===== src/rtl/instr_fetch_unit.sv =====
// instr_fetch_unit: PC-driven instruction fetch over a req/ack memory port with misalign and timeout errors
// Ports: clk, reset_n (sync, active-low); pc_in/fetch_go from the core;
//   imem_req/imem_addr/imem_ack/imem_rdata to instruction memory;
//   instr/instr_valid/busy/fetch_err/err_clr toward the core; buf_flush drops the fetch buffer.
// Optional: define FETCH_BUF_EN for a one-entry fetch buffer (tag + data + valid).
module instr_fetch_unit #(
  parameter int ADDR_W  = 32,
  parameter int DATA_W  = 32,
  parameter int TIMEOUT = 255
) (
  input  logic              clk,
  input  logic              reset_n,
  input  logic [ADDR_W-1:0] pc_in,
  input  logic              fetch_go,
  output logic              imem_req,
  output logic [ADDR_W-1:0] imem_addr,
  input  logic              imem_ack,
  input  logic [DATA_W-1:0] imem_rdata,
  output logic [DATA_W-1:0] instr,
  output logic              instr_valid,
  output logic              busy,
  output logic              fetch_err,
  input  logic              err_clr,
  input  logic              buf_flush
);
  typedef enum logic {IDLE, REQ} state_t;
  localparam logic [7:0] LAST = 8'(TIMEOUT - 1);
  state_t     state;
  logic [7:0] cnt;
  logic       aligned;
  assign aligned = pc_in[1:0] == 2'b00;
  assign busy = state == REQ;
`ifdef FETCH_BUF_EN
  logic              buf_valid;
  logic [ADDR_W-1:0] buf_tag;
  logic [DATA_W-1:0] buf_data;
  logic              hit;
  assign hit = buf_valid && buf_tag == pc_in;
`else
  logic unused_flush;
  assign unused_flush = buf_flush;
`endif
  always_ff @(posedge clk) begin
    if (!reset_n) begin
      state       <= IDLE;
      imem_req    <= 1'b0;
      imem_addr   <= '0;
      instr       <= '0;
      instr_valid <= 1'b0;
      fetch_err   <= 1'b0;
      cnt         <= '0;
`ifdef FETCH_BUF_EN
      buf_valid   <= 1'b0;
      buf_tag     <= '0;
      buf_data    <= '0;
`endif
    end else begin
      instr_valid <= 1'b0;
      // a new error later in this block overrides the clear
      if (err_clr) fetch_err <= 1'b0;
      if (state == IDLE) begin
        if (fetch_go && !aligned) fetch_err <= 1'b1;
        else if (fetch_go) begin
`ifdef FETCH_BUF_EN
          if (hit) begin
            instr       <= buf_data;
            instr_valid <= 1'b1;
          end else begin
`endif
            state     <= REQ;
            imem_req  <= 1'b1;
            imem_addr <= pc_in;
            cnt       <= '0;
`ifdef FETCH_BUF_EN
          end
`endif
        end
      end else if (imem_ack) begin
        instr       <= imem_rdata;
        instr_valid <= 1'b1;
        imem_req    <= 1'b0;
        state       <= IDLE;
`ifdef FETCH_BUF_EN
        buf_valid   <= 1'b1;
        buf_tag     <= imem_addr;
        buf_data    <= imem_rdata;
`endif
      end else if (cnt == LAST) begin
        fetch_err   <= 1'b1;
        instr       <= '0;
        instr_valid <= 1'b1;
        imem_req    <= 1'b0;
        state       <= IDLE;
      end else cnt <= cnt + 1'b1;
`ifdef FETCH_BUF_EN
      // flush is last so it beats a same-cycle fill
      if (buf_flush) buf_valid <= 1'b0;
`endif
    end
  end
endmodule


===== config.mk =====
export PLATFORM = asap7
export DESIGN_NAME = instr_fetch_unit
export DESIGN_NICKNAME = d
export VERILOG_FILES = /design/src/rtl/instr_fetch_unit.sv
export SDC_FILE = /design/constraint.sdc
export NUM_CORES = 1
export LEC_CHECK = 0
export ABC_AREA = 1
export BUFFER_PORTS_ARGS = -buffer_cell BUFx2_ASAP7_75t_R
export CORE_AREA = 1 1 11.2 11.4
export CORNER = BC
export CTS_CLUSTER_SIZE = 12
export DETAILED_ROUTE_END_ITERATION = 8
export DIE_AREA = 0 0 12.2 12.4
export PLACE_DENSITY_LB_ADDON = 0.15
export SLEW_MARGIN = 20
export SYNTH_ARGS = -nofsm -noshare
export SYNTH_HDL_FRONTEND = slang
export SYNTH_SLANG_ARGS = --single-unit

===== constraint.sdc =====
# times in ps, capacitances in fF
create_clock -name clk -period 180 [get_ports clk]
set_input_delay 18 -clock clk [delete_from_list [all_inputs] [get_ports clk]]
set_output_delay 18 -clock clk [all_outputs]
set_load 5 [all_outputs]

==> flow_metrics.env, run 1 <==
export IMPL_wl_m4_um=78
export IMPL_clockPowerShare=0.266
export IMPL_layout_drive_gt1_share=0.5282
export IMPL_worstPathArrival_ps=206
export IMPL_grt_pass1_wl_um=1805
export IMPL_cp_max_fo=11
export IMPL_syn2layout_area_growth_pct=37.22
export IMPL_p_seq_frac=0.527
export IMPL_dpl_cell_area_um2=63.74
export IMPL_syn_cell_area_um2=52.65
export IMPL_track_usage=0.09123
export IMPL_post_cts_setup_buffers=0
export IMPL_status="completed"
export IMPL_hold_path_class="in -> reg"
export IMPL_final_cell_area_um2=72.24
export IMPL_clkSinkCount=76
export IMPL_first_pass_iters=2
export IMPL_final_cells=733
export IMPL_ys_warn_count=1
export IMPL_yosysMostFrequentCell="INVx1"
export IMPL_start_util=0.5055
export IMPL_endpoint_kind="flop"
export IMPL_reg2reg_depth=6
export IMPL_cts_root_buf="BUFx2"
export IMPL_wl_m3_um=551
export IMPL_synth_distinct_cells=26
export IMPL_drtIter0Drc=113
export IMPL_path_clk_slew_ps=27
export IMPL_netlist_instances=415
export IMPL_rsz0062_at_grt="no"
export IMPL_synth_ff_latch_count=76
export IMPL_cap_violations=0
export IMPL_grt_pass1_vias=4221
export IMPL_wl_m2_um=385
export IMPL_io_pins=138
export IMPL_die_area_um2=151.3
export IMPL_port_buffers=136
export IMPL_clock_skew_ps=4.138
export IMPL_synth_flop_cell="DFFHQNx1"
export IMPL_p_switching_uw=352.9
export IMPL_internal_power_uw=910.8
export IMPL_wire_per_inst_um=1.497
export IMPL_clk_latency_ps=46
export IMPL_cts_htree_levels=3
export IMPL_finalWirelength_um=1097
export IMPL_holdPathStages=4
export IMPL_hpwlAfterDp_um=776.6
export IMPL_grt_max_degree=35
export IMPL_yosys_top_cells_area="DFFHQNx1 42%, OA21x2 12%, AOI21x1 10%"
export IMPL_worstMarginPinSlew_ps=78.87
export IMPL_cts_tree="done"
export IMPL_nets=722
export IMPL_swShare=0.2792
export IMPL_slew_viol_final=0
export IMPL_fmax_ghz=5.852
export IMPL_vias_per_cell=5.763
export IMPL_period_minus_slack_ps=170.9
export IMPL_cp_startpoint="cnt[2]"
export IMPL_cts_made_buffers=9
export IMPL_dp_cells=618
export IMPL_critPathLaunchType="flop"
export IMPL_leakagePower_uw=0.04490
export IMPL_period_share=0.9493
export IMPL_synth_area_per_cell_um2=0.1269
export IMPL_diodes=0
export IMPL_min_delay_start="imem_ack"
export IMPL_gp_congestion=0.5236
export IMPL_die_y_um=12.40
export IMPL_die_width_um=12.20
export IMPL_setup_violations=0
export IMPL_fin_hold_ws_ps=3.821
export IMPL_p_per_area_nw_per_um2=17490
export IMPL_p_comb_frac=0.208
export IMPL_ys_seq_area_frac=0.4209
export IMPL_tns_ps=0
export IMPL_ys_async_sr_fraction=0
export IMPL_clockBufferDepth=2
export IMPL_hold_viol=0
export IMPL_detail_route_drc_violations=0
export IMPL_ant_nets=0
export IMPL_crit_type="reg -> reg"
export IMPL_yosys_area_top_type_share=0.4209
export IMPL_row_count=38
export IMPL_relSlewSlack=0.7535
export IMPL_grt_ovfl_total=0
export IMPL_peakVddDrop_v=0.007720
export IMPL_synth_commonest_cells="79 x INVx1, 76 x DFFHQNx1, 63 x OA21x2"
export IMPL_cp_required_ps=215
export IMPL_worstReg2RegStart="cnt[2]"
export IMPL_synth_fp_nets=485
export IMPL_vias=4224
export IMPL_core_area_um2=104.2
export IMPL_yosys_area_top_type="DFFHQNx1"
export IMPL_finalPower_uw=1264
registers in the layout, summed over array words and instances, names as in the netlist:
register and cells:
fetch_err 1, imem_addr 32, instr 32, busy 1
imem_req 1, instr_valid 1, cnt 8
cell usage in the layout (no fill, tap or decap), types with 2 or more instances in the layout:
| cell | instances |
|---|---|
| AOI21x1 | 45 |
| NAND2x1 | 51 |
| AO21x1 | 3 |
| BUFx2 | 248 |
| BUFx3 | 14 |
| BUFx6f | 4 |
| AND2x2 | 3 |
| DFFHQNx1 | 74 |
| XOR2x2 | 2 |
| INVx3 | 2 |
| OAI21x1 | 36 |
| NOR2x1 | 19 |
| OA21x2 | 63 |
| INVx2 | 3 |
| DFFHQNx2 | 2 |
| INVx1 | 77 |
| BUFx4f | 2 |
per-stage QoR:
stage          worst slack [ps]  utilization
6_report                  9.132       0.6936
3_3_place_gp              9.935       0.6120
3_5_place_dp              8.724       0.6120
5_1_grt                   1.451       0.6936
4_1_cts                   2.355       0.6933
2_1_floorplan             8.252            -
layer usage:
| metal | GRT usage | part of all wire |
|---|---|---|
| M4 | 0.02553 | 0.071 |
| M2 | 0.1840 | 0.35 |
| M7 | 0 | 0 |
| M5 | 0.04593 | 0.074 |
| M6 | 0 | 0 |
| M3 | 0.1912 | 0.50 |
worst paths after layout:
| path | endpoint | slack (ps) |
|---|---|---|
| max reg2reg | instr[8] | 9 |
| min reg2reg | imem_addr[1] | 38 |
| min | fetch_err | 4 |
| max | instr[8] | 9 |
power by group through the flow:
stage / registers [uW] / clock network (uW) / logic [uW]
2_1_floorplan: 691 / 0 / 153
3_3_place_gp: 691 / 0 / 214
3_5_place_dp: 691 / 0 / 215
4_1_cts: 666 / 343 / 263
5_1_grt: 666 / 360 / 273
6_report: 665 / 336 / 262
cell families (layout without fill, tap and decap cells):
logic type | count (synthesis) | after routing | share of synthesized area
compound gates | 148 | 148 | 0.3093
xor+xnor | 2 | 2 | 0.006092
buf+inv | 108 | 350 | 0.1227
flops | 76 | 76 | 0.4209
simple gates | 81 | 81 | 0.1410
layout make-up:
type	count	area (um2)
Fill cell	529	31.92
Multi-Input combinational cell	231	24.03
Sequential cell	76	22.19
Timing Repair Buffer	253	18.94
Inverter	81	3.616
Tap cell	76	2.216
Clock buffer	15	1.181
Clock inverter	1	0.07290
worst max-delay path: stages, from the launching register on:
cell and delay [ps]:
DFFHQNx2 52, NOR2x2 17, NAND2x1 18, OA21x2 24
BUFx3 26, OAI21x1 11, AOI21x1 10
timing repair:
action                                  CTS  global route
hold endpoints to repair                 63             0
hold buffers                             99             0
gates resized for setup                   0             2
endpoints found under the setup margin    0             9
No activity file was read; power rests on OpenSTA's default activity.
==> run 2, diff against run 1 <==
--- a/config.mk
+++ b/config.mk
@@ -7,12 +7,12 @@
 export LEC_CHECK = 0
 export ABC_AREA = 1
 export BUFFER_PORTS_ARGS = -buffer_cell BUFx2_ASAP7_75t_R
-export CORE_AREA = 1 1 11.2 11.4
+export CORE_AREA = 1 1 10.8 11
 export CORNER = BC
 export CTS_CLUSTER_SIZE = 12
 export DETAILED_ROUTE_END_ITERATION = 8
-export DIE_AREA = 0 0 12.2 12.4
-export PLACE_DENSITY_LB_ADDON = 0.15
+export DIE_AREA = 0 0 11.8 12
+export PLACE_DENSITY = 0.94
 export SLEW_MARGIN = 20
 export SYNTH_ARGS = -nofsm -noshare
 export SYNTH_HDL_FRONTEND = slang
==> constraint.sdc (replaced) <==
# times in ps, capacitances in fF
create_clock -name clk -period 210 [get_ports clk]
set_input_delay 21 -clock clk [delete_from_list [all_inputs] [get_ports clk]]
set_output_delay 21 -clock clk [all_outputs]
set_load 5 [all_outputs]
==> run 2 against run 1 <==
  * Combinational power is 15% lower
  * Worst hold slack better by 1.2 ps
  * Register-to-register slack gained 13 ps
  * Clock skew rose by 0.80 ps
  * Core utilization grew 6.5 points
  * Sequential share of layout area increased by 0.061 points
  * Sequential power is 14% lower
  * First-iteration DRC count fell by 26%
  * Die area shrank 6.4%
  * Power decreased by 6.9%
  * Critical path type is now reg -> out
==> flow_metrics.env, run 2 (synthesis gave the netlist of run 1 again) <==
export IMPL_finalWirelength_um=1203
export IMPL_grt_pass1_vias=4398
export IMPL_reg_top3="imem_addr x32, instr x32, cnt x8"
export IMPL_track_usage=0.1049
export IMPL_grt_ovfl_total=0
export IMPL_hold_path_class="in -> reg"
export IMPL_syn2layout_area_growth_pct=36.86
export IMPL_detail_route_drc_violations=0
export IMPL_finalPower_uw=1176
export IMPL_worstMarginPinSlew_ps=86.80
export IMPL_drtIter0Drc=84
export IMPL_status="completed"
export IMPL_period_minus_slack_ps=203.0
export IMPL_dp_cells=608
export IMPL_path_clk_slew_ps=29
export IMPL_endpoint_kind="output pin"
export IMPL_ant_nets=0
export IMPL_clock_skew_ps=4.939
export IMPL_dpl_worst_slack_ps=19.23
export IMPL_die_y_um=12
export IMPL_cts_tree="done"
export IMPL_cts_htree_levels=3
export IMPL_hpwlAfterDp_um=801
export IMPL_vias_per_cell=5.976
export IMPL_worstPathArrival_ps=182
export IMPL_grt_pass1_wl_um=1934
export IMPL_core_area_um2=95.00
export IMPL_hold_viol=0
export IMPL_clk_latency_ps=48
export IMPL_final_cells=721
export IMPL_port_buffers=136
export IMPL_row_count=36
export IMPL_mostFrequentLayoutCells="243 x BUFx2, 78 x INVx1, 75 x DFFHQNx1, 63 x OA21x2, 51 x NAND2x1"
export IMPL_cap_violations=0
export IMPL_leakagePower_uw=0.04507
export IMPL_first_pass_iters=4
export IMPL_relSlewSlack=0.7288
export IMPL_finalWorstSetupSlack_ps=6.974
export IMPL_vias=4309
export IMPL_period_share=0.9668
export IMPL_grt_max_degree=42
export IMPL_gp_congestion=0.5416
export IMPL_slew_viol_final=0
export IMPL_cp_required_ps=189
export IMPL_cts_made_buffers=9
export IMPL_die_width_um=11.80
export IMPL_layout_cells_most_common="BUFx2"
export IMPL_layout_drive_gt1_share=0.5193
export IMPL_wire_per_inst_um=1.669
export IMPL_die_area_um2=141.6
export IMPL_cts_root_buf="BUFx2"
export IMPL_start_util=0.5542
export IMPL_rsz0062_at_grt="no"
export IMPL_clkSinkCount=76
export IMPL_setup_violations=0
export IMPL_io_pins=138
export IMPL_r2r_setup_slack_ps=22
export IMPL_critPathLaunchType="flop"
export IMPL_diodes=0
export IMPL_tns_ps=0
export IMPL_cp_max_fo=41
export IMPL_nets=714
export IMPL_clockBufferDepth=2
export IMPL_fmax_ghz=4.925
export IMPL_n_fill_cell=390
export IMPL_peakVddDrop_v=0.005572
export IMPL_p_per_area_nw_per_um2=16320
export IMPL_crit_type="reg -> out"
-- run 2: repair_timing --
action                                 CTS  global route
setup buffers                            0             0
resized for setup                        1             3
gates cloned                             0             0
setup endpoints to repair                1             1
hold buffers                            93             4
endpoints found under the hold margin   66             4
-- run 2: per-stage QoR --
stage,instance area [um2],utilization,hold slack (ps)
5_1_grt,72.05,0.7584,2.079
3_5_place_dp,63.09,0.6641,37.33
4_1_cts,71.66,0.7543,0.003136
3_3_place_gp,63.09,0.6641,37.14
6_report,72.05,0.7584,5.021
2_1_floorplan,52.65,-,26.20
-- run 2: metal layers --
layer  wire, um  vias up  track usage
M7            0        -            0
M6            0        0            0
M1            -     1752            -
M3          622      244       0.2257
M2          387     2218       0.1953
M5           95        0      0.05565
M4           98       95      0.03375
-- run 2: area by class of cell --
cell class | count | area (um2) | share of cell area
repair buffers | 245 | 18.39 | 0.2552
multi-input cells | 231 | 24.03 | 0.3335
inverters | 81 | 3.601 | 0.04998
clock inverters | 1 | 0.1021 | 0.001416
well taps | 72 | 2.100 | 0.02914
clock buffers | 15 | 1.662 | 0.02307
flip-flops and latches | 76 | 22.18 | 0.3078
-- run 2: worst max-delay path, cell delays in order, from the launching register on --
cell	delay, ps
DFFHQNx2	52
BUFx12f	25
INVx2	19
BUFx2	23
-- run 2: worst paths after layout --
| kind | start | endpoint | depth (start not counted) |
|---|---|---|---|
| setup / recovery | busy | busy | 3 |
| hold / removal | reset_n | cnt[5] | 4 |
| setup reg to reg | busy | cnt[3] | 6 |
| hold reg to reg | imem_addr[1] | imem_addr[1] | 1 |
-- run 2: power by group --
group,internal [uW],switching [uW]
Combinational,107,116
Sequential,565,5.56
Clock,186,196
Total,859,318
==> run 3, diff against run 2 <==
--- a/config.mk
+++ b/config.mk
@@ -7,12 +7,12 @@
 export LEC_CHECK = 0
 export ABC_AREA = 1
 export BUFFER_PORTS_ARGS = -buffer_cell BUFx2_ASAP7_75t_R
-export CORE_AREA = 1 1 10.8 11
+export CORE_AREA = 1 1 14.4 14.6
 export CORNER = BC
 export CTS_CLUSTER_SIZE = 12
 export DETAILED_ROUTE_END_ITERATION = 8
-export DIE_AREA = 0 0 11.8 12
-export PLACE_DENSITY = 0.94
+export DIE_AREA = 0 0 15.4 15.6
+export PLACE_DENSITY = 0.61
 export SLEW_MARGIN = 20
 export SYNTH_ARGS = -nofsm -noshare
 export SYNTH_HDL_FRONTEND = slang
==> run 3 against run 2 <==
  * Via count down 3.9%
  * Clock power up 13%
  * Combinational power about the same
  * Critical endpoint unchanged
  * Largest cell class unchanged
  * Largest power group unchanged
==> flow_metrics.env, run 3 (synthesis gave the netlist of run 1 again) <==
export IMPL_hold_path_class="in -> reg"
export IMPL_cts_tree="done"
export IMPL_cp_depth=3
export IMPL_cp_max_fo=28
export IMPL_cts_made_buffers=9
export IMPL_wire_per_inst_um=1.567
export IMPL_reg2reg_depth=7
export IMPL_status="completed"
export IMPL_clock_skew_ps=2.945
export IMPL_syn2layout_area_growth_pct=38.69
export IMPL_cts_resized=0
export IMPL_finalWorstSetupSlack_ps=15.30
export IMPL_relSlewSlack=0.7648
export IMPL_clk_latency_ps=48
export IMPL_path_clk_slew_ps=19
export IMPL_layout_drive_gt1_share=0.5193
export IMPL_p_per_area_nw_per_um2=16790
export IMPL_clkSinkCount=76
export IMPL_hold_viol=0
export IMPL_setup_violations=0
export IMPL_cp_top_family="buffers and inverters"
export IMPL_vias=4139
export IMPL_row_count=50
export IMPL_port_buffers=136
export IMPL_critPathLaunchType="flop"
export IMPL_finalWirelength_um=1174
export IMPL_period_share=0.9272
export IMPL_drtIter0Drc=53
export IMPL_grt_max_degree=41
export IMPL_vias_per_cell=5.526
export IMPL_rsz0062_at_grt="no"
export IMPL_tns_ps=0
export IMPL_peakVddDrop_v=0.005608
export IMPL_cts_hold_buf=97
export IMPL_endpoint_kind="output pin"
export IMPL_worstPathArrival_ps=174
export IMPL_fmax_ghz=5.136
export IMPL_grt_pass1_vias=4381
export IMPL_grt_ovfl_total=0
export IMPL_crit_type="reg -> out"
export IMPL_cp_required_ps=189
export IMPL_clockBufferDepth=2
export IMPL_core_area_um2=180.1
export IMPL_slowest_stage="DFFHQNx2"
export IMPL_dpl_worst_slack_ps=31.36
export IMPL_r2r_setup_slack_ps=28
export IMPL_track_usage=0.06160
export IMPL_cap_violations=0
export IMPL_cts_htree_levels=3
export IMPL_die_y_um=15.60
export IMPL_holdPathStages=3
export IMPL_post_cts_setup_buffers=0
export IMPL_period_minus_slack_ps=194.7
export IMPL_leakagePower_uw=0.04501
export IMPL_detail_route_drc_violations=0
export IMPL_diodes=0
export IMPL_mostFrequentLayoutCells="233 x BUFx2, 78 x INVx1, 75 x DFFHQNx1, 63 x OA21x2, 51 x NAND2x1"
export IMPL_max_stage_delay_ps=47
export IMPL_slew_viol_final=0
export IMPL_layout_cells_most_common="BUFx2"
export IMPL_ant_nets=0
export IMPL_die_area_um2=240.2
export IMPL_grt_pass1_wl_um=1931
export IMPL_gp_congestion=0.5567
export IMPL_worstMarginPinSlew_ps=75.25
export IMPL_hpwlAfterDp_um=837.5
export IMPL_first_pass_iters=3
export IMPL_die_width_um=15.40
export IMPL_cts_root_buf="BUFx4"
export IMPL_nets=714
export IMPL_reg_top3="imem_addr x32, instr x32, cnt x8"
export IMPL_start_util=0.2924
export IMPL_io_pins=138
export IMPL_worst_path_buf_inv=3
export IMPL_cp_cell_sequence="BUFx6f > INVx1 > BUFx2"
==> run 3: cell count changes in the layout (fill, tap and decap cells not counted) <==
| cell | change |
|---|---|
| BUFx2 | -10 |
| BUFx4 | +9 |
| INVx3 | +3 |
| BUFx12 | -2 |
| BUFx12f | -1 |
| BUFx24 | +1 |
| BUFx4f | -1 |
| BUFx6f | +1 |
==> run 3: power by group <==
part	switching, uW	internal [uW]
Sequential	5.39	566
Combinational	115	107
Clock	213	220
==> run 3: cell type report <==
| class | count | area (um2) |
|---|---|---|
| clock buffers | 12 | 1.706 |
| multi-input cells | 231 | 24.03 |
| inverters | 81 | 3.601 |
| fillers | 911 | 107.0 |
| well taps | 100 | 2.916 |
| clock inverters | 4 | 0.3208 |
| repair buffers | 245 | 18.27 |
| flip-flops and latches | 76 | 22.18 |
==> run 3: worst paths after layout <==
| path | start | end |
|---|---|---|
| worst min register to register | imem_addr[0] | imem_addr[0] |
| worst max register to register | cnt[0] | instr[30] |
| worst min-delay path | reset_n | cnt[5] |
| worst max-delay path | busy | busy |
==> run 3: stage by stage <==
step | power, uW | instance area (um2) | hold WS [ps] | instances | utilization
after floorplan | 723.2 | 52.65 | 26.20 | 415 | -
final | 1226 | 73.02 | 6.922 | 749 | 0.4055
after detailed placement | 775.4 | 63.92 | 37.64 | 636 | 0.3550
after CTS | 1237 | 73.02 | 4.831 | 749 | 0.4055
after global placement | 774.2 | 63.92 | 37.38 | 636 | 0.3550
after global routing | 1262 | 73.02 | 4.409 | 749 | 0.4055
==> run 3: routing by layer <==
metal	global-route usage	part of all wire	routed length, um	vias up
M1	-	-	-	1752
M2	0.1231	0.39	456	2089
M3	0.1279	0.49	571	202
M5	0.02765	0.064	75	0
M7	0	0	0	-
M4	0.02141	0.060	70	96
M6	0	0	0	0
==> run 3: worst reg2reg max path, stage delays in order, from the launching register on <==
cell and delay [ps]:
DFFHQNx1 53, INVx2 14, NOR2x1 13, NAND2x1 16
OA21x2 24, BUFx6f 22, OAI21x1 18, AOI21x1 10
